The PDK used here is IHP SG13G2 with a modified .lib file: the timing, capacitance and power values were changed, while the .lef, .gds and wire RC files are unchanged. All results below are for the modified .lib, and differ from what the original PDK gives.

$ cat config.mk
export PLATFORM = ihp-sg13g2
export DESIGN_NAME = local_memory_arbiter_flat
export DESIGN_NICKNAME = d
export VERILOG_FILES = /design/src/rtl/local_memory_arbiter_pkg.sv /design/src/rtl/local_memory_arbiter_if.sv /design/src/rtl/local_memory_arbiter_round_robin_picker.sv /design/src/rtl/local_memory_arbiter.sv /design/src/flat_wrapper.sv
export SDC_FILE = /design/constraint.sdc
export NUM_CORES = 1
export LEC_CHECK = 0
export BUFFER_PORTS_ARGS = -buffer_cell sg13g2_buf_2
export CORE_ASPECT_RATIO = 1.5
export CORE_UTILIZATION = 25
export DETAILED_ROUTE_END_ITERATION = 10
export HOLD_SLACK_MARGIN = 0.06
export LIB_FILES = /design/modified/sg13g2_stdcell_typ_1p20V_25C.lib
export MAX_ROUTING_LAYER = Metal4
export SYNTH_ARGS = -nofsm -noshare
export SYNTH_HDL_FRONTEND = slang
export SYNTH_SLANG_ARGS = --single-unit
export TNS_END_PERCENT = 100
$ cat constraint.sdc
create_clock -name clk -period 2.5 [get_ports clk]
set_clock_uncertainty 0.05 [all_clocks]
set_input_delay 0.25 -clock clk [delete_from_list [all_inputs] [get_ports clk]]
set_output_delay 0.25 -clock clk [all_outputs]
set_load 0.02 [all_outputs]
$ cat src/rtl/local_memory_arbiter_pkg.sv
// rtl/local_memory_arbiter_pkg.sv - shared types and sizing helpers for the local memory arbiter
package local_memory_arbiter_pkg;

    localparam int MIN_REQUESTERS = 2;
    localparam int MAX_REQUESTERS = 8;
    localparam int MAX_TIMEOUT_CYCLES = 65535;

    typedef enum logic [1:0] {
        IDLE    = 2'd0,
        GRANT   = 2'd1,
        RECOVER = 2'd2
    } arbState_t;

    // Index width for a requester vector; a single-bit index is kept even for tiny counts.
    function automatic int grantWidth(input int requesterCount);
        return (requesterCount > 1) ? $clog2(requesterCount) : 1;
    endfunction

    function automatic int counterWidth(input int timeoutCycles);
        return (timeoutCycles > 0) ? $clog2(timeoutCycles + 1) : 1;
    endfunction

endpackage

$ cat src/rtl/local_memory_arbiter_if.sv
// rtl/local_memory_arbiter_if.sv - requester and secondary-port signal bundle for the arbiter
interface local_memory_arbiter_if #(
    parameter int ADDRESS_SIZE    = 24,
    parameter int REQUESTER_COUNT = 3
);

    logic [REQUESTER_COUNT-1:0]              reqEnable;
    logic [REQUESTER_COUNT-1:0]              reqWriteEnable;
    logic [REQUESTER_COUNT*ADDRESS_SIZE-1:0] reqAddress;
    logic [REQUESTER_COUNT*4-1:0]            reqByteSelect;
    logic [REQUESTER_COUNT*32-1:0]           reqDataWrite;
    logic [31:0]                             reqDataRead;
    logic [REQUESTER_COUNT-1:0]              reqDone;
    logic [REQUESTER_COUNT-1:0]              reqError;

    logic                                    memEnable;
    logic                                    memWriteEnable;
    logic [ADDRESS_SIZE-1:0]                 memAddress;
    logic [3:0]                              memByteSelect;
    logic [31:0]                             memDataWrite;
    logic [31:0]                             memDataRead;
    logic                                    memBusy;

    // Arbiter side: accepts requests and drives the secondary port.
    modport slave (
        input  reqEnable,
        input  reqWriteEnable,
        input  reqAddress,
        input  reqByteSelect,
        input  reqDataWrite,
        output reqDataRead,
        output reqDone,
        output reqError,
        output memEnable,
        output memWriteEnable,
        output memAddress,
        output memByteSelect,
        output memDataWrite,
        input  memDataRead,
        input  memBusy
    );

    // Environment side: requesters plus the memory secondary port.
    modport master (
        output reqEnable,
        output reqWriteEnable,
        output reqAddress,
        output reqByteSelect,
        output reqDataWrite,
        input  reqDataRead,
        input  reqDone,
        input  reqError,
        input  memEnable,
        input  memWriteEnable,
        input  memAddress,
        input  memByteSelect,
        input  memDataWrite,
        output memDataRead,
        output memBusy
    );

endinterface

$ cat src/rtl/local_memory_arbiter_round_robin_picker.sv
// rtl/local_memory_arbiter_round_robin_picker.sv - combinational round-robin pick starting after lastGrant
module round_robin_picker #(
    parameter int REQUESTER_COUNT = 3,
    parameter int GRANT_WIDTH     = 2
) (
    input  logic [REQUESTER_COUNT-1:0] request,
    input  logic [GRANT_WIDTH-1:0]     lastGrant,
    output logic [GRANT_WIDTH-1:0]     grant,
    output logic                       valid
);

    int distance;
    int bestDistance;

    // Distance 0 is the requester right after lastGrant; the smallest distance among set bits wins.
    always_comb begin
        grant        = '0;
        valid        = 1'b0;
        distance     = 0;
        bestDistance = REQUESTER_COUNT;
        for (int idx = 0; idx < REQUESTER_COUNT; idx++) begin
            distance = (idx - int'(lastGrant) - 1 + 2 * REQUESTER_COUNT) % REQUESTER_COUNT;
            if (request[idx] && (distance < bestDistance)) begin
                bestDistance = distance;
                grant        = GRANT_WIDTH'(idx);
                valid        = 1'b1;
            end
        end
    end

endmodule

$ cat src/rtl/local_memory_arbiter.sv
// rtl/local_memory_arbiter.sv - round-robin arbiter sharing the SRAM secondary port between requesters
module local_memory_arbiter
    import local_memory_arbiter_pkg::*;
#(
    parameter int ADDRESS_SIZE    = 24,
    parameter int REQUESTER_COUNT = 3,
    parameter int TIMEOUT_CYCLES  = 255
) (
    input  logic                   clk,
    input  logic                   rst,
    local_memory_arbiter_if.slave  bus
);

    localparam int GRANT_WIDTH = grantWidth(REQUESTER_COUNT);
    localparam int COUNT_WIDTH = counterWidth(TIMEOUT_CYCLES);
    localparam logic [COUNT_WIDTH-1:0] COUNT_LAST  = COUNT_WIDTH'(TIMEOUT_CYCLES - 1);
    localparam logic [COUNT_WIDTH-1:0] COUNT_MAX   = COUNT_WIDTH'(TIMEOUT_CYCLES);
    localparam logic [GRANT_WIDTH-1:0] GRANT_RESET = GRANT_WIDTH'(REQUESTER_COUNT - 1);

    arbState_t                   state;
    logic [GRANT_WIDTH-1:0]      grant;
    logic [GRANT_WIDTH-1:0]      lastGrant;
    logic [COUNT_WIDTH-1:0]      busyCount;

    logic [GRANT_WIDTH-1:0]      pickGrant;
    logic                        pickValid;

    logic                        inGrant;
    logic                        grantedEnable;
    logic                        withdrawn;
    logic                        transferDone;
    logic                        timeoutHit;
    logic [REQUESTER_COUNT-1:0]  grantOneHot;

    round_robin_picker #(
        .REQUESTER_COUNT (REQUESTER_COUNT),
        .GRANT_WIDTH     (GRANT_WIDTH)
    ) picker (
        .request   (bus.reqEnable),
        .lastGrant (lastGrant),
        .grant     (pickGrant),
        .valid     (pickValid)
    );

    // Withdrawal takes precedence: a dropped request never completes even if memBusy is low.
    always_comb begin
        inGrant       = (state == GRANT);
        grantedEnable = bus.reqEnable[grant];
        withdrawn     = inGrant && !grantedEnable;
        transferDone  = inGrant && grantedEnable && !bus.memBusy;
        timeoutHit    = inGrant && grantedEnable && bus.memBusy && (busyCount == COUNT_LAST);
        grantOneHot   = REQUESTER_COUNT'(1) << grant;
    end

    always_comb begin
        bus.memEnable      = 1'b0;
        bus.memWriteEnable = 1'b0;
        bus.memAddress     = '0;
        bus.memByteSelect  = '0;
        bus.memDataWrite   = '0;
        if (inGrant) begin
            bus.memEnable      = grantedEnable;
            bus.memWriteEnable = bus.reqWriteEnable[grant];
            bus.memAddress     = bus.reqAddress[grant * ADDRESS_SIZE +: ADDRESS_SIZE];
            bus.memByteSelect  = bus.reqByteSelect[grant * 4 +: 4];
            bus.memDataWrite   = bus.reqDataWrite[grant * 32 +: 32];
        end
    end

    always_comb begin
        bus.reqDone     = transferDone ? grantOneHot : '0;
        bus.reqError    = (withdrawn || timeoutHit) ? grantOneHot : '0;
        bus.reqDataRead = transferDone ? bus.memDataRead : '0;
    end

    always_ff @(posedge clk or posedge rst) begin
        if (rst) begin
            state     <= IDLE;
            grant     <= '0;
            lastGrant <= GRANT_RESET;
            busyCount <= '0;
        end else begin
            case (state)
                IDLE: begin
                    if (pickValid) begin
                        grant     <= pickGrant;
                        lastGrant <= pickGrant;
                        busyCount <= '0;
                        state     <= GRANT;
                    end
                end
                GRANT: begin
                    if (withdrawn || transferDone || timeoutHit) begin
                        state <= RECOVER;
                    end else if (bus.memBusy && (busyCount != COUNT_MAX)) begin
                        busyCount <= busyCount + COUNT_WIDTH'(1);
                    end
                end
                RECOVER: begin
                    state <= IDLE;
                end
                default: begin
                    state <= IDLE;
                end
            endcase
        end
    end

endmodule

$ cat src/flat_wrapper.sv
// flat-port wrapper written by rule: the top's interface ports become plain ports
module local_memory_arbiter_flat import local_memory_arbiter_pkg::*;
#(
    parameter int ADDRESS_SIZE    = 24,
    parameter int REQUESTER_COUNT = 3,
    parameter int TIMEOUT_CYCLES  = 255
)
  (clk, rst, bus_reqEnable, bus_reqWriteEnable, bus_reqAddress, bus_reqByteSelect, bus_reqDataWrite, bus_reqDataRead, bus_reqDone, bus_reqError, bus_memEnable, bus_memWriteEnable, bus_memAddress, bus_memByteSelect, bus_memDataWrite, bus_memDataRead, bus_memBusy);
  local_memory_arbiter_if #(.ADDRESS_SIZE(ADDRESS_SIZE), .REQUESTER_COUNT(REQUESTER_COUNT)) bus_i ();
  input  logic clk;
  input  logic rst;
  input wire logic [$bits(bus_i.reqEnable)-1:0] bus_reqEnable;
  input wire logic [$bits(bus_i.reqWriteEnable)-1:0] bus_reqWriteEnable;
  input wire logic [$bits(bus_i.reqAddress)-1:0] bus_reqAddress;
  input wire logic [$bits(bus_i.reqByteSelect)-1:0] bus_reqByteSelect;
  input wire logic [$bits(bus_i.reqDataWrite)-1:0] bus_reqDataWrite;
  output wire logic [$bits(bus_i.reqDataRead)-1:0] bus_reqDataRead;
  output wire logic [$bits(bus_i.reqDone)-1:0] bus_reqDone;
  output wire logic [$bits(bus_i.reqError)-1:0] bus_reqError;
  output wire logic [$bits(bus_i.memEnable)-1:0] bus_memEnable;
  output wire logic [$bits(bus_i.memWriteEnable)-1:0] bus_memWriteEnable;
  output wire logic [$bits(bus_i.memAddress)-1:0] bus_memAddress;
  output wire logic [$bits(bus_i.memByteSelect)-1:0] bus_memByteSelect;
  output wire logic [$bits(bus_i.memDataWrite)-1:0] bus_memDataWrite;
  input wire logic [$bits(bus_i.memDataRead)-1:0] bus_memDataRead;
  input wire logic [$bits(bus_i.memBusy)-1:0] bus_memBusy;
  assign bus_i.reqEnable = bus_reqEnable;
  assign bus_i.reqWriteEnable = bus_reqWriteEnable;
  assign bus_i.reqAddress = bus_reqAddress;
  assign bus_i.reqByteSelect = bus_reqByteSelect;
  assign bus_i.reqDataWrite = bus_reqDataWrite;
  assign bus_reqDataRead = bus_i.reqDataRead;
  assign bus_reqDone = bus_i.reqDone;
  assign bus_reqError = bus_i.reqError;
  assign bus_memEnable = bus_i.memEnable;
  assign bus_memWriteEnable = bus_i.memWriteEnable;
  assign bus_memAddress = bus_i.memAddress;
  assign bus_memByteSelect = bus_i.memByteSelect;
  assign bus_memDataWrite = bus_i.memDataWrite;
  assign bus_i.memDataRead = bus_memDataRead;
  assign bus_i.memBusy = bus_memBusy;
  local_memory_arbiter #(.ADDRESS_SIZE(ADDRESS_SIZE), .REQUESTER_COUNT(REQUESTER_COUNT), .TIMEOUT_CYCLES(TIMEOUT_CYCLES)) u_core (.clk(clk), .rst(rst), .bus(bus_i));
endmodule
$ cat ihp-sg13g2_excerpts/config.mk
# Excerpt of ihp-sg13g2/config.mk
# A value set with ?= is a default, which the design's own settings replace.
export DONT_USE_CELLS += \
sg13g2_lgcp_1 \
sg13g2_sighold \
sg13g2_slgcp_1 \
sg13g2_dfrbp_2
export CORE_MARGIN ?= 17.5
export PLACE_DENSITY ?= 0.65
export MIN_ROUTING_LAYER    ?= Metal2
export MAX_ROUTING_LAYER    ?= Metal5
$ cat ihp-sg13g2_excerpts/tech.lef
# Excerpt of ihp-sg13g2/lef/sg13g2_tech.lef
LAYER Metal2
  TYPE ROUTING ;
  DIRECTION VERTICAL ;
  PITCH 0.48 ;
  WIDTH 0.20 ;
END Metal2
LAYER Metal3
  TYPE ROUTING ;
  DIRECTION HORIZONTAL ;
  PITCH 0.42 ;
  WIDTH 0.20 ;
END Metal3
LAYER Metal4
  TYPE ROUTING ;
  DIRECTION VERTICAL ;
  PITCH 0.48 ;
  WIDTH 0.20 ;
END Metal4
LAYER Metal5
  TYPE ROUTING ;
  DIRECTION HORIZONTAL ;
  PITCH 0.42 ;
  WIDTH 0.20 ;
END Metal5
# Excerpt of ihp-sg13g2/lef/sg13g2_stdcell.lef
SITE CoreSite
  CLASS CORE ;
  SIZE 0.48 BY 3.78 ;
END CoreSite
$ cat ihp-sg13g2_excerpts/setRC.tcl
# Excerpt of ihp-sg13g2/setRC.tcl
# kohm/um and pF/um, for estimates until the routed wires are extracted.
set_layer_rc -layer Metal2 -resistance 2.53519E-03 -capacitance 1.69121E-04
set_layer_rc -layer Metal3 -resistance 1.54329E-03 -capacitance 1.82832E-04
set_layer_rc -layer Metal4 -resistance 6.31424E-04 -capacitance 1.66454E-04
set_layer_rc -layer Metal5 -resistance 6.84051E-04 -capacitance 8.57431E-05
set_wire_rc -signal -resistance 2.07259E-03 -capacitance 1.73072E-04
set_wire_rc -clock -resistance 2.48603E-03 -capacitance 1.44812E-04
$ cat ihp-sg13g2_excerpts/modified/cells.lib
/* modified .lib: these are not the original PDK's values */
/* Excerpt of the modified library that the flow read. It holds, for a selection of cell families,
   the type with the most total area after synthesis of run 1. Some cells of the worst setup path
   after layout of run 1 are included. Delay tables are given for some arcs of that path, cut to the
   rows and columns near its slews and loads. Where several tables fit an arc's edges, the slowest
   sets its delay; tables that set no delay on this path are left out. Further tables are examples,
   with their first few index points only. Everything else is left out. */
/* /design/modified/sg13g2_stdcell_typ_1p20V_25C.lib (modified) */
library (sg13g2_stdcell_typ_1p20V_25C) {
  delay_model : table_lookup;
  capacitive_load_unit (1,pf);
  leakage_power_unit : "1pW";
  time_unit : "1ns";
  voltage_unit : "1V";
  nom_voltage : 1.2;
  power_lut_template (POWER_7x7ds1) {
    variable_1 : input_transition_time;
    variable_2 : total_output_net_capacitance;
  }
  lu_table_template (TIMING_DELAY_7x7ds1) {
    variable_1 : input_net_transition;
    variable_2 : total_output_net_capacitance;
  }
  power_lut_template (passive_POWER_7x1ds1) {
    variable_1 : input_transition_time;
  }
  cell (sg13g2_a22oi_1) {
    area : 10.8486;
    cell_leakage_power : 98.5941;
    pin (Y) {
      direction : "output";
      function : "!((A1*A2)+(B1*B2))";
      max_capacitance : 0.3;
      timing () {
        related_pin : "B1";
        timing_sense : negative_unate;
        timing_type : combinational;
        when : "(A1 * !A2)";
        cell_rise (TIMING_DELAY_7x7ds1) {
          index_1 ("0.0186, 0.0966");
          index_2 ("0.001, 0.0234");
          values ( \
            "0.0838079, 0.278249", \
            "0.128763, 0.331084" \
          );
        }
      }
      internal_power () {
        related_pin : "B2";
        rise_power (POWER_7x7ds1) {
          index_1 ("0.0186, 0.0966, 0.174");
          index_2 ("0.001, 0.0234, 0.039");
          values ( \
            "0.00200005, 0.00218891, 0.00217979", \
            "0.00179538, 0.00201414, 0.00206084", \
            "0.00183588, 0.00199914, 0.00199254" \
          );
        }
      }
    }
    pin (A1) {
      direction : "input";
      capacitance : 0.00235874;
    }
    pin (A2) {
      direction : "input";
      capacitance : 0.00235272;
    }
    pin (B1) {
      direction : "input";
      capacitance : 0.00230878;
    }
    pin (B2) {
      direction : "input";
      capacitance : 0.0022917;
    }
  }
  cell (sg13g2_and2_1) {
    area : 9.072;
    cell_leakage_power : 129.353;
    pin (X) {
      direction : "output";
      function : "(A*B)";
      max_capacitance : 0.3;
      timing () {
        related_pin : "A";
        timing_sense : positive_unate;
        timing_type : combinational;
        cell_rise (TIMING_DELAY_7x7ds1) {
          index_1 ("0.0186, 0.0966, 0.174");
          index_2 ("0.001, 0.0234, 0.039");
          values ( \
            "0.0987833, 0.201272, 0.26639", \
            "0.146746, 0.250685, 0.315689", \
            "0.17822, 0.283391, 0.348732" \
          );
        }
      }
    }
    pin (A) {
      direction : "input";
      capacitance : 0.00221203;
    }
    pin (B) {
      direction : "input";
      capacitance : 0.00220642;
    }
  }
  cell (sg13g2_buf_1) {
    area : 7.2576;
    cell_leakage_power : 107.007;
    pin (X) {
      direction : "output";
      function : "A";
      max_capacitance : 0.3;
      timing () {
        related_pin : "A";
        timing_sense : positive_unate;
        timing_type : combinational;
        cell_rise (TIMING_DELAY_7x7ds1) {
          index_1 ("0.0186, 0.0966, 0.174");
          index_2 ("0.0234, 0.039, 0.0648");
          values ( \
            "0.200648, 0.27647, 0.401625", \
            "0.259657, 0.335602, 0.460561", \
            "0.297155, 0.372957, 0.498125" \
          );
        }
      }
    }
    pin (A) {
      direction : "input";
      capacitance : 0.00230866;
    }
  }
  cell (sg13g2_buf_2) {
    area : 9.072;
    pin (X) {
      direction : "output";
      function : "A";
      max_capacitance : 0.6;
      timing () {
        related_pin : "A";
        timing_sense : positive_unate;
        timing_type : combinational;
        cell_fall (TIMING_DELAY_7x7ds1) {
          index_1 ("0.0186, 0.0966");
          index_2 ("0.001, 0.0468");
          values ( \
            "0.106223, 0.213268", \
            "0.169352, 0.278659" \
          );
        }
      }
    }
    pin (A) {
      direction : "input";
      capacitance : 0.00267165;
    }
  }
  cell (sg13g2_dfrbpq_1) {
    area : 48.9888;
    cell_leakage_power : 296.099;
    pin (Q) {
      direction : "output";
      function : "IQ";
      max_capacitance : 0.3;
    }
    pin (CLK) {
      direction : "input";
      capacitance : 0.0026312;
      internal_power () {
        rise_power (passive_POWER_7x1ds1) {
          index_1 ("0.0186, 0.0966, 0.174");
          values ( \
            "0.00662808, 0.0063963, 0.00641214" \
          );
        }
      }
    }
    pin (D) {
      direction : "input";
      capacitance : 0.00134864;
    }
    pin (RESET_B) {
      direction : "input";
      capacitance : 0.00483233;
    }
    ff (IQ,IQN) {
      clear : "RESET_B'";
      clocked_on : "CLK";
      next_state : "D";
    }
  }
  cell (sg13g2_dfrbpq_2) {
    area : 50.8032;
    pin (Q) {
      direction : "output";
      function : "IQ";
      max_capacitance : 0.6;
      timing () {
        related_pin : "CLK";
        timing_sense : non_unate;
        timing_type : rising_edge;
        cell_rise (TIMING_DELAY_7x7ds1) {
          index_1 ("0.0186, 0.0966");
          index_2 ("0.001, 0.0468, 0.078");
          values ( \
            "0.254568, 0.363652, 0.429862", \
            "0.311643, 0.420713, 0.486873" \
          );
        }
      }
    }
    pin (CLK) {
      direction : "input";
      capacitance : 0.00264011;
    }
    pin (D) {
      direction : "input";
      capacitance : 0.00135212;
    }
    pin (RESET_B) {
      direction : "input";
      capacitance : 0.00487418;
    }
    ff (IQ,IQN) {
      clear : "RESET_B'";
      clocked_on : "CLK";
      next_state : "D";
    }
  }
  cell (sg13g2_inv_1) {
    area : 5.4432;
    cell_leakage_power : 78.124;
    pin (Y) {
      direction : "output";
      function : "!(A)";
      max_capacitance : 0.3;
      timing () {
        related_pin : "A";
        timing_sense : negative_unate;
        timing_type : combinational;
        cell_rise (TIMING_DELAY_7x7ds1) {
          index_1 ("0.0186, 0.0966");
          index_2 ("0.001, 0.0234");
          values ( \
            "0.0238551, 0.0984804", \
            "0.0462067, 0.14776" \
          );
        }
      }
    }
    pin (A) {
      direction : "input";
      capacitance : 0.00260938;
    }
  }
  cell (sg13g2_mux2_1) {
    area : 18.144;
    cell_leakage_power : 189.681;
    pin (X) {
      direction : "output";
      function : "(!S*A0)+(S*A1)";
      max_capacitance : 0.3;
      timing () {
        related_pin : "S";
        timing_sense : negative_unate;
        timing_type : combinational;
        when : "(A0 * !A1)";
        cell_fall (TIMING_DELAY_7x7ds1) {
          index_1 ("0.3294, 0.6408");
          index_2 ("0.001, 0.0234");
          values ( \
            "0.315533, 0.408566", \
            "0.378468, 0.471535" \
          );
        }
      }
      internal_power () {
        related_pin : "S";
        rise_power (POWER_7x7ds1) {
          index_1 ("0.0186, 0.0966");
          index_2 ("0.001, 0.0234, 0.039");
          values ( \
            "0.00807833, 0.00841706, 0.00844153", \
            "0.00799703, 0.00831859, 0.00837057" \
          );
        }
      }
    }
    pin (A0) {
      direction : "input";
      capacitance : 0.00272494;
    }
    pin (A1) {
      direction : "input";
      capacitance : 0.00282692;
    }
    pin (S) {
      direction : "input";
      capacitance : 0.0049493;
    }
  }
  cell (sg13g2_nand2_1) {
    area : 7.2576;
    cell_leakage_power : 73.9335;
    pin (Y) {
      direction : "output";
      function : "!(A*B)";
      max_capacitance : 0.3;
      timing () {
        related_pin : "A";
        timing_sense : negative_unate;
        timing_type : combinational;
        cell_rise (TIMING_DELAY_7x7ds1) {
          index_1 ("0.0186, 0.0966");
          index_2 ("0.001, 0.0234, 0.039");
          values ( \
            "0.0329411, 0.125947, 0.188639", \
            "0.0633731, 0.187794, 0.252722" \
          );
        }
      }
    }
    pin (A) {
      direction : "input";
      capacitance : 0.00245304;
    }
    pin (B) {
      direction : "input";
      capacitance : 0.0025314;
    }
  }
  cell (sg13g2_nor2_1) {
    area : 7.2576;
    cell_leakage_power : 48.9249;
    pin (Y) {
      direction : "output";
      function : "!(A+B)";
      max_capacitance : 0.3;
      timing () {
        related_pin : "B";
        timing_sense : negative_unate;
        timing_type : combinational;
        cell_fall (TIMING_DELAY_7x7ds1) {
          index_1 ("0.0966, 0.174");
          index_2 ("0.001, 0.0234");
          values ( \
            "0.049676, 0.137748", \
            "0.0627251, 0.177281" \
          );
        }
      }
    }
    pin (A) {
      direction : "input";
      capacitance : 0.00261498;
    }
    pin (B) {
      direction : "input";
      capacitance : 0.00251039;
    }
  }
  cell (sg13g2_o21ai_1) {
    area : 9.072;
    cell_leakage_power : 122.841;
    pin (Y) {
      direction : "output";
      function : "!((A1+A2)*B1)";
      max_capacitance : 0.3;
      timing () {
        related_pin : "A1";
        timing_sense : negative_unate;
        timing_type : combinational;
        cell_rise (TIMING_DELAY_7x7ds1) {
          index_1 ("0.0186, 0.0966, 0.174");
          index_2 ("0.001, 0.0234");
          values ( \
            "0.108952, 0.364512", \
            "0.155418, 0.417332", \
            "0.185631, 0.462537" \
          );
        }
      }
    }
    pin (A1) {
      direction : "input";
      capacitance : 0.0023938;
    }
    pin (A2) {
      direction : "input";
      capacitance : 0.00237183;
    }
    pin (B1) {
      direction : "input";
      capacitance : 0.00227884;
    }
  }
  cell (sg13g2_or3_1) {
    area : 12.7008;
    cell_leakage_power : 114.608;
    pin (X) {
      direction : "output";
      function : "(A+B+C)";
      max_capacitance : 0.3;
      timing () {
        related_pin : "A";
        timing_sense : positive_unate;
        timing_type : combinational;
        cell_rise (TIMING_DELAY_7x7ds1) {
          index_1 ("0.0186, 0.0966, 0.174");
          index_2 ("0.001, 0.0234");
          values ( \
            "0.103936, 0.212837", \
            "0.169762, 0.279298", \
            "0.214515, 0.325809" \
          );
        }
      }
    }
    pin (A) {
      direction : "input";
      capacitance : 0.00259423;
    }
    pin (B) {
      direction : "input";
      capacitance : 0.00252763;
    }
    pin (C) {
      direction : "input";
      capacitance : 0.00240308;
    }
  }
}
The following results are with the modified .lib, not the original.
# ---- Cells and area after synthesis of run 1, for the excerpt's cell types
# cell_type n total_area_um2
set synth_cell_usage {}
lappend synth_cell_usage {mux2_1 62 1124.9}
lappend synth_cell_usage {a22oi_1 62 672.6}
lappend synth_cell_usage {dfrbpq_1 13 636.9}
lappend synth_cell_usage {nor2_1 73 529.8}
lappend synth_cell_usage {and2_1 37 335.7}
lappend synth_cell_usage {buf_1 27 196.0}
lappend synth_cell_usage {o21ai_1 11 99.8}
lappend synth_cell_usage {inv_1 11 59.9}
lappend synth_cell_usage {nand2_1 5 36.3}
lappend synth_cell_usage {or3_1 2 25.4}
lappend synth_cell_usage {buf_2 2 18.1}
lappend synth_cell_usage {{other types (15)} 49 587.9}
lappend synth_cell_usage {total 354 4323.2}

# ---- Slew, load and delay along the final worst setup path of run 1
# Extracted parasitics: loads include the wires, and delays are computed at the effective capacitance, not at the whole load.
dict set report layout_launch {
  kind {reg-to-output}
  launch_clock_arrival_ns 0.2333
}
# cell_type pins edge_in_out input_wire_delay_ns input_transition_ns fanout load_cap_pF cell_delay_ns out_arrival_ns
set layout_arcs {}
lappend layout_arcs {dfrbpq_2 CLK->Q rise->rise 0.0000 0.0504 8 0.0426 0.3766 0.6100}
lappend layout_arcs {buf_2 A->X rise->rise 0.0005 0.1460 7 0.0374 0.2888 0.8993}
lappend layout_arcs {buf_1 A->X rise->rise 0.0008 0.1514 8 0.0493 0.4113 1.3114}
lappend layout_arcs {mux2_1 S->X rise->fall 0.0006 0.3575 1 0.0037 0.3325 1.6445}
lappend layout_arcs {a22oi_1 B1->Y fall->rise 0.0000 0.0522 1 0.0041 0.1304 1.7749}
lappend layout_arcs {nor2_1 B->Y rise->fall 0.0000 0.1353 1 0.0043 0.0711 1.8461}
lappend layout_arcs {buf_2 A->X fall->fall 0.0000 0.0694 1 0.0225 0.1981 2.0442}
dict set report layout_capture {
  t_arrival_ns 2.0445
  required_time_ns 2.2000
  setup_slack_ns 0.1555
}

The following results are with the modified .lib, not the original.
==> results of run 1 <==
[flip-flops by register name, indices dropped and copies added (netlist names)]
name	count
u_core.lastGrant	2
u_core.grant	1
u_core.state	2
u_core.busyCount	8
[routing by layer]
metal / vias up / wire [um]
Metal1: 1977 / -
Metal2: 1768 / 12200
Metal3: 107 / 7910
Metal4: 0 / 501
Metal5: - / 0
[cell type report]
type	count	area, um2	area share
Timing Repair Buffer	379	3410	0.457
Sequential cell	13	639	0.0856
Inverter	11	59.9	0.00803
Clock buffer	4	79.8	0.0107
Multi-Input combinational cell	294	3270	0.439
[worst min-delay path, stage by stage]
cell and delay (ps):
buf_2 130, o21ai_1 80, a21oi_1 90
[final timing paths]
path	from	to	slack, ps	cells after the start
setup / recovery	u_core.lastGrant[0]	bus_memDataWrite[12]	160	6
max in group asynchronous	rst	u_core.busyCount[2]	1410	3
hold / removal	bus_reqEnable[1]	u_core.lastGrant[0]	320	3
setup reg to reg	u_core.grant[1]	u_core.busyCount[3]	390	6
min in group asynchronous	rst	u_core.busyCount[5]	440	2
hold reg to reg	u_core.lastGrant[1]	u_core.lastGrant[1]	450	2
[what timing repair did]
action / in CTS / in global routing
setup buffers: 1 / 4
hold buffers: 0 / 0
setup endpoints to repair: 11 / 71
resized for setup: 2 / 12
[layout by cell type, fill, tap and decap left out, drive strengths merged, types with 8 or more instances in the layout]
cell / netlist / final
buf: 36 / 383
nor2: 73 / 73
mux2: 62 / 62
a22oi: 62 / 62
and2: 37 / 37
dfrbpq: 13 / 13
a21oi: 12 / 12
inv: 11 / 11
o21ai: 11 / 11
nor3: 8 / 8
[logic make-up (layout without fill, tap and decap cells)]
group | count (synthesis) | count (layout)
buf+inv | 47 | 394
simple gates | 143 | 143
mux | 62 | 62
flops | 13 | 13
compound gates | 89 | 89
[through the flow]
step	instances	setup TNS, ps	power [W]	area, um2	hold WS (ps)
after floorplan	354	0	0.00142	4330	357
after global placement	692	0	0.00203	7280	407
after detailed placement	692	0	0.00205	7280	423
after CTS	697	0	0.00219	7390	310
after global routing	701	-4.22	0.00240	7460	345
final	701	0	0.00221	7460	316
[power by group through the flow]
stage                     sequential (W)  combinational [W]  clock [W]
after floorplan                 0.000237            0.00118          0
after CTS                       0.000255            0.00181   0.000123
after global placement          0.000254            0.00178          0
after detailed placement        0.000258            0.00180          0
after global routing            0.000263            0.00200   0.000131
final                           0.000256            0.00183   0.000120
==> qor.yml, run 1 <==
io_buffers: 320
clk_pin_slew_ps: 50
synth-xor-area-share: 0
avgRoutedWirePerCell_um: 29.4
relSlewSlack: 0.824
critical_path_class: "reg -> out"
synth_common_cells: "nor2_1 (73), a22oi_1 (62), mux2_1 (62)"
boundaryPins: 321
pwr-share-clk: 0.054
use_metal3: 0.124
fmax_ghz: 0.427
crit_chain: "buf_2, buf_1, mux2_1, a22oi_1, nor2_1, buf_2"
cts_buffers: 3
worst_pin_slew_ps: 441
htreeDepth: 1
p_sw_frac: 0.534
dieWidth_um: 142
startpoint_type: "register"
drv_cap: 0
cts_tree: "done"
synth-warning-count: 1
drc: 0
dominantRegCellSynth: "dfrbpq_1"
worstSkewPairLatency_ps: 230
status: "complete, no violations"
dieArea_um2: 27900
grt_pass1_wl_um: 28900
p_int_w: 0.00103
crit_top_cell: "buf_2"
final_util: 0.439
taps: 0
post_route_cells_drive_above_1_share: 0.489
dpl.hpwl_um: 18400
final.period_utilization: 0.938
synthSimpleGateAreaFrac: 0.278
power_frac_seq: 0.116
p_leak_nw: 670
syn2layout_area_growth_pct: 72.5
gr-usage-metal2: 0.253
vias: 3852
synth_area_leaders: "mux2_1 (26%), a22oi_1 (16%), dfrbpq_1 (15%)"
initial_core_util: 0.255
grt_max_degree: 9
cpMaxStageDelayCell: "buf_1"
busiest_layer: "Metal2"
yosys.area.top_type: "mux2_1"
switching_power_w: 0.00118
synthesis.nets: 575
final-hold-violation-count: 0
synth.most_common_cell: "nor2_1"
synthCells: 354
grt_overflow: 0
nets: 923
chipHeight_um: 196
grt.total_usage: 0.126
synthesis.area_um2: 4330
cts_buffer_depth: 2
maxSlewViolCount: 0
slowest_delay_ps: 410
fin_ws_ps: 156
period_needed_ps: 2340
powerDensity_nw_per_um2: 296
synth_compound_area_frac: 0.217
crit_buf_inv: 3
synthMuxAreaShare: 0.260
drv_fanout: 0
synth_comb_area_leader: "simple AND/OR/NAND/NOR gates"
diodes: 0
drt_iter0_drc: 260
path_max_fanout: 8
clock_sinks: 13
synth_top_area_share: 0.260
crit_arrival_ps: 2040
ys_ff_latch: 13
grt_use_metal4: 0.000961
place_ws_ps: 166
min_path_type: "in -> reg"
rows: 42
setup_violations: 0
dr.pass1.iters: 4
combPwrFrac: 0.830
ir_worst_vdd_v: 0.00370
drt_wl_total_um: 20600
avgViaCountPerCell: 5.50
core_um2: 17000
path_delay_family: "buffers and inverters"
synth_area_per_cell_um2: 12.2
gp_congestion: 0.680
worst_ep_required_time_ps: 2200
grt_pass1_vias: 3890
cts_root_buffer: "buf_8"
crit_path_end_kind: "output pin"
drtAntennaViolNets: 0
fillers: 1104
synth_cell_types: 26
ys_seq_area_frac: 0.147
antenna_found_initial: 0
Power figures use the tool's default switching activity.
==> run 2: changes to the inputs <==
--- a/config.mk
+++ b/config.mk
@@ -13,4 +13,5 @@
 export LIB_FILES = /design/modified/sg13g2_stdcell_typ_1p20V_25C.lib
 export MAX_ROUTING_LAYER = Metal4
+export PLACE_DENSITY = 0.64
 export SYNTH_ARGS = -nofsm -noshare
 export SYNTH_HDL_FRONTEND = slang
==> constraint.sdc (replaced) <==
create_clock -name clk -period 2.3 [get_ports clk]
set_clock_uncertainty 0.05 [all_clocks]
set_input_delay 0.46 -clock clk [delete_from_list [all_inputs] [get_ports clk]]
set_output_delay 0.46 -clock clk [all_outputs]
set_load 0.02 [all_outputs]
The following results are with the modified .lib, not the original.
==> qor.yml, run 2 (synthesized netlist as in run 1, its figures left out) <==
io_buffers: 320  # unchanged
drc: 0  # unchanged
avgViaCountPerCell: 5.61  # +2.1%
drv_fanout: 0  # unchanged
cts_buffer_depth: 2  # unchanged
final-hold-violation-count: 0  # unchanged
switching_power_w: 0.00137  # +17%
taps: 0  # unchanged
ir_worst_vdd_v: 0.00381  # +3.2%
clock_sinks: 13  # unchanged
rows: 42  # unchanged
final.period_utilization: 1.06
fin_ws_ps: -149  # -304 ps
dieArea_um2: 27900  # unchanged
r2r-end: "u_core.busyCount[3]"
reg_top3: "u_core.busyCount (8), u_core.lastGrant (2), u_core.state (2)"
period_needed_ps: 2450
grt_max_degree: 9  # unchanged
path_max_fanout: 3  # -5
nets: 928  # +0.54%
fmax_ghz: 0.408
antenna_found_initial: 0  # unchanged
power_frac_seq: 0.098  # -0.018
cts_root_buffer: "buf_8"
min_to: "u_core.busyCount[7]"
holdPathStages: 2  # -1
crit_top_cell: "buf_2"
grt_overflow: 0  # unchanged
initial_core_util: 0.255  # unchanged
setup_violations: 60  # +60
r2r_cells: 8  # +2
cpMaxStageDelayCell: "dfrbpq_2"
p_int_w: 0.00140  # +36%
regMostFlops: "u_core.busyCount"
crit_buf_inv: 3  # unchanged
r2r_start: "u_core.lastGrant[0]"
powerDensity_nw_per_um2: 336  # +13%
pwr-share-clk: 0.048  # -0.006
cts_tree: "done"
crit_chain: "mux2_1, a22oi_1, buf_2, o21ai_1, buf_2, nor3_2, buf_8"
htreeDepth: 1  # unchanged
syn2layout_area_growth_pct: 90.9
fillers: 1045  # -5.3%
violations: "negative setup slack"
crit_path_end_kind: "output pin"
combPwrFrac: 0.853  # +0.023
dr.pass1.iters: 4  # unchanged
status: "finished, violations left"
final_area_um2: 8260  # +11%
gp_congestion: 0.647  # -4.9%
dpl.hpwl_um: 18400  # -0.15%
startpoint_type: "register"
drt_iter0_drc: 226  # -13%
p_leak_nw: 644  # -3.8%
chipHeight_um: 196  # unchanged
maxSlewViolCount: 0  # unchanged
drt_wl_total_um: 21300  # +3.2%
grt_pass1_wl_um: 29400  # +1.9%
largest_register_ffs: 8  # unchanged
grt.total_usage: 0.128  # +0.00267
post_route_cells_drive_above_1_share: 0.534  # +0.0447
critPathLaunch: "u_core.lastGrant[0]"
diodes: 0  # unchanged
worst_ep_required_time_ps: 1790  # -410 ps
rsz0062_at_grt: "true"
place_ws_ps: -319  # -485 ps
critical_path_class: "reg -> out"
layout_common_cells: "buf_2 (324), nor2_1 (70), mux2_1 (62), a22oi_1 (62), and2_1 (37)"
path_delay_family: "buffers and inverters"
core_um2: 17000  # unchanged
drv_cap: 0  # unchanged
relSlewSlack: 0.816  # -0.00781
crit_arrival_ps: 1940  # -100 ps
worstSkewPairLatency_ps: 240  # about the same
clk_pin_slew_ps: 50  # about the same
min_path_type: "reg -> reg"
rrSetupSlack_ps: 180  # -210 ps
worst_pin_slew_ps: 460  # +19.6 ps
drtAntennaViolNets: 0  # unchanged
grt_pass1_vias: 3842  # -1.2%
avgRoutedWirePerCell_um: 30.1  # +2.5%
boundaryPins: 321  # unchanged
vias: 3962  # +2.9%
min-delay-start: "u_core.busyCount[7]"
cts_buffers: 3  # unchanged
p_sw_frac: 0.495  # -0.0384
final_util: 0.486  # +0.0469
slowest_delay_ps: 330  # -80 ps
placed_area_um2: 7490  # +2.8%
mostFrequentLayoutCell: "buf_2"
dieWidth_um: 142  # unchanged
run 2: changes by cell type in the layout (fill, tap and decap cells not counted), sizes merged:
cell  delta
buf      +5
run 2: how the worst max path moves through the flow:
stage          slack (ps)                   end  depth (start not counted)
2_1_floorplan         120   bus_reqDataRead[10]                          9
3_3_place_gp         -120   bus_reqDataRead[14]                          9
3_5_place_dp         -320    bus_memAddress[19]                          8
4_1_cts              -150  bus_memDataWrite[18]                          8
5_1_grt              -270       bus_reqError[0]                          7
6_report             -150       bus_reqError[0]                          7
run 2: through the flow:
step	hold WS (ps)	setup TNS [ps]	power, W	instances
floorplan	357	0	0.00154	354
global placement	389	-2070	0.00227	695
detailed placement	390	-5260	0.00230	696
CTS	415	-5470	0.00267	705
global route	479	-13190	0.00296	706
finish	417	-3970	0.00278	706
run 2: metal layers:
layer   track usage  wire, um
Metal3        0.124      7990
Metal4     0.000480       584
Metal2        0.262     12700
Metal5            -         0
run 2: power groups by stage:
stage | Clock [W] | Sequential [W] | Combinational, W
2_1_floorplan | 0 | 0.000258 | 0.00128
4_1_cts | 0.000137 | 0.000271 | 0.00227
6_report | 0.000134 | 0.000273 | 0.00237
3_3_place_gp | 0 | 0.000270 | 0.00200
3_5_place_dp | 0 | 0.000271 | 0.00203
5_1_grt | 0.000146 | 0.000279 | 0.00254
run 2: timing repair:
item	in CTS	in global routing
setup endpoints to repair	93	101
pin swaps	4	8
resized for setup	50	26
setup buffers	5	2
hold buffers	0	0
run 2: tightest hold or removal path, delay by kind of cell, from the launching register on:
| kind | cells | cell delay [ps] |
|---|---|---|
| AOI/OAI and AO/OA | 1 | 70 |
| DFF | 1 | 290 |
| and+or+nand+nor | 1 | 60 |
run 2: cell type report:
type / count / area, um2 / share of cell area
timing repair buffer: 384 / 4170 / 0.506
clock buffer: 4 / 79.8 / 0.00967
multi-input combinational: 294 / 3300 / 0.400
inverter: 11 / 61.7 / 0.00747
sequential: 13 / 639 / 0.0773
==> run 3: changes to the inputs <==
--- a/config.mk
+++ b/config.mk
@@ -12,5 +12,4 @@
 export HOLD_SLACK_MARGIN = 0.06
 export LIB_FILES = /design/modified/sg13g2_stdcell_typ_1p20V_25C.lib
-export MAX_ROUTING_LAYER = Metal4
 export PLACE_DENSITY = 0.64
 export SYNTH_ARGS = -nofsm -noshare
--- a/constraint.sdc
+++ b/constraint.sdc
@@ -3,3 +3,3 @@
 set_input_delay 0.46 -clock clk [delete_from_list [all_inputs] [get_ports clk]]
 set_output_delay 0.46 -clock clk [all_outputs]
-set_load 0.02 [all_outputs]
+set_load 0.005 [all_outputs]
The following results are with the modified .lib, not the original.
==> qor.yml, run 3 (synthesized netlist as in run 1, its figures left out) <==
status: "finished, violations left"
violations: "negative setup slack"
dpl.hpwl_um: 18400  # +0.44%
clk_pin_slew_ps: 50  # about the same
startpoint_type: "register"
cts_buffer_depth: 2  # unchanged
taps: 0  # unchanged
dieArea_um2: 27900  # unchanged
numPlacedInstances: 697  # +0.14%
avgViaCountPerCell: 5.67  # +1.0%
gp_congestion: 0.520  # -20%
clock_sinks: 13  # unchanged
final_util: 0.482  # -0.00438
power_frac_seq: 0.108  # +0.010
vias: 4008  # +1.2%
chipHeight_um: 196  # unchanged
dr.pass1.iters: 5  # +1
cts_root_buffer: "buf_8"
fin_cells: 707  # +0.14%
drt_iter0_drc: 294  # +30%
ir_worst_vdd_v: 0.00213  # -44%
p_leak_nw: 640  # -0.66%
grt_max_degree: 9  # unchanged
relSlewSlack: 0.830  # +0.0138
drc: 0  # unchanged
nets: 929  # +0.11%
setup_violations: 24  # -60%
tns_ps: -1510  # +2460 ps
p_sw_frac: 0.441  # -0.0538
final-hold-violation-count: 0  # unchanged
critical_path_class: "reg -> out"
grt_pass1_wl_um: 29300  # -0.56%
fmax_ghz: 0.419  # +2.5%
drv_cap: 0  # unchanged
switching_power_w: 0.00112  # -19%
crit_path_end_kind: "output pin"
grt_overflow: 0  # unchanged
mostFrequentLayoutCell: "buf_2"
worstSkewPairLatency_ps: 240  # about the same
post_route_cells_drive_above_1_share: 0.529  # -0.00500
diodes: 0  # unchanged
avgRoutedWirePerCell_um: 29.9  # -0.71%
drtAntennaViolNets: 0  # unchanged
p_int_w: 0.00141  # +0.86%
worst_pin_slew_ps: 426  # -34.6 ps
cts_tree: "done"
drt_wl_total_um: 21100  # -0.57%
path_max_fanout: 8  # +5
initial_core_util: 0.255  # unchanged
dieWidth_um: 142  # unchanged
fillers: 1073  # +2.7%
min_path_type: "reg -> reg"
crit_arrival_ps: 1880  # -60 ps
rows: 42  # unchanged
grt_pass1_vias: 3796  # -1.2%
reg_top3: "u_core.busyCount (8), u_core.lastGrant (2), u_core.state (2)"
antenna_found_initial: 0  # unchanged
htreeDepth: 1  # unchanged
cts_buffers: 3  # unchanged
drv_fanout: 0  # unchanged
regMostFlops: "u_core.busyCount"
pwr-share-clk: 0.054  # +0.006
cts_hold_buf: 0  # unchanged
io_buffers: 320  # unchanged
powerDensity_nw_per_um2: 309  # -8.0%
fin_ws_ps: -88.5  # +60.1 ps
grt.total_usage: 0.0925  # -0.0360
rsz0062_at_grt: "true"
syn2layout_area_growth_pct: 89.2
combPwrFrac: 0.838  # -0.015
final.period_utilization: 1.04  # -0.0261
boundaryPins: 321  # unchanged
worst_ep_required_time_ps: 1790  # about the same
period_needed_ps: 2390  # -60.1 ps
maxSlewViolCount: 0  # unchanged
largest_register_ffs: 8  # unchanged
core_um2: 17000  # unchanged
timing.hold.ws_ps: 428  # +10.8 ps
layout_common_cells: "buf_2 (333), nor2_1 (70), mux2_1 (62), a22oi_1 (62), and2_1 (37)"
==> run 3: changes by cell type in the layout (fill, tap and decap cells not counted) <==
cell / before / now
and4_1: 3 / 4
and4_2: 1 / 0
buf_1: 23 / 26
buf_16: 10 / 13
buf_2: 324 / 333
buf_4: 4 / 2
buf_8: 27 / 15
dfrbpq_1: 12 / 11
dfrbpq_2: 1 / 2
or3_1: 1 / 2
or3_2: 1 / 0
==> run 3: power groups by stage <==
| stage | sequential [W] | combinational [W] | clock (W) |
|---|---|---|---|
| after floorplan | 0.000258 | 0.00103 | 0 |
| final | 0.000274 | 0.00212 | 0.000137 |
| after detailed placement | 0.000274 | 0.00176 | 0 |
| after global placement | 0.000273 | 0.00173 | 0 |
| after global routing | 0.000281 | 0.00230 | 0.000147 |
| after CTS | 0.000275 | 0.00190 | 0.000141 |
==> run 3: what timing repair did <==
| item | CTS | global route |
|---|---|---|
| setup buffers | 2 | 4 |
| gates resized for setup | 41 | 34 |
| setup endpoints to repair | 91 | 96 |
| endpoints found under the hold margin | 0 | 0 |
| pin swaps | 7 | 34 |
==> run 3: final timing paths <==
| path | startpoint | end | slack, ps | cells past startpoint |
|---|---|---|---|---|
| max in group asynchronous | rst | u_core.lastGrant[1] | 1140 | 3 |
| min | u_core.busyCount[7] | u_core.busyCount[7] | 430 | 2 |
| max | u_core.lastGrant[0] | bus_reqDataRead[31] | -90 | 8 |
| max reg2reg | u_core.lastGrant[0] | u_core.busyCount[4] | 260 | 6 |
| min in group asynchronous | rst | u_core.busyCount[2] | 660 | 2 |
| min reg2reg | u_core.busyCount[7] | u_core.busyCount[7] | 430 | 2 |
==> run 3: final cells by class <==
class,instances,area (um2),share of cell area
timing repair buffer,385,4100,0.501
sequential,13,640,0.0783
multi-input combinational,294,3300,0.403
inverter,11,61.7,0.00754
clock buffer,4,79.8,0.00976
==> run 3: layer usage <==
metal / share of wire / vias up / wire length (um) / track usage
Metal1: - / 1990 / - / -
Metal2: 0.58 / 1862 / 12200 / 0.256
Metal3: 0.38 / 154 / 8060 / 0.126
Metal4: 0.042 / 2 / 882 / 0.000961
Metal5: 0.0019 / - / 40 / 0
==> run 3: worst max-delay path, stage by stage, from the launching register on <==
cell,delay [ps]
dfrbpq_2,340
mux2_1,220
a22oi_1,140
nor3_2,170
buf_8,210
buf_16,150
buf_16,130
and2_1,130
buf_2,150
==> run 3: through the flow <==
stage / total power [W] / instance area [um2] / setup WS [ps]
floorplan: 0.00128 / 4330 / 192
global placement: 0.00200 / 7470 / -91.1
global route: 0.00273 / 8180 / -219
detailed placement: 0.00203 / 7470 / -104
CTS: 0.00231 / 7790 / -104
finish: 0.00253 / 8180 / -88.5
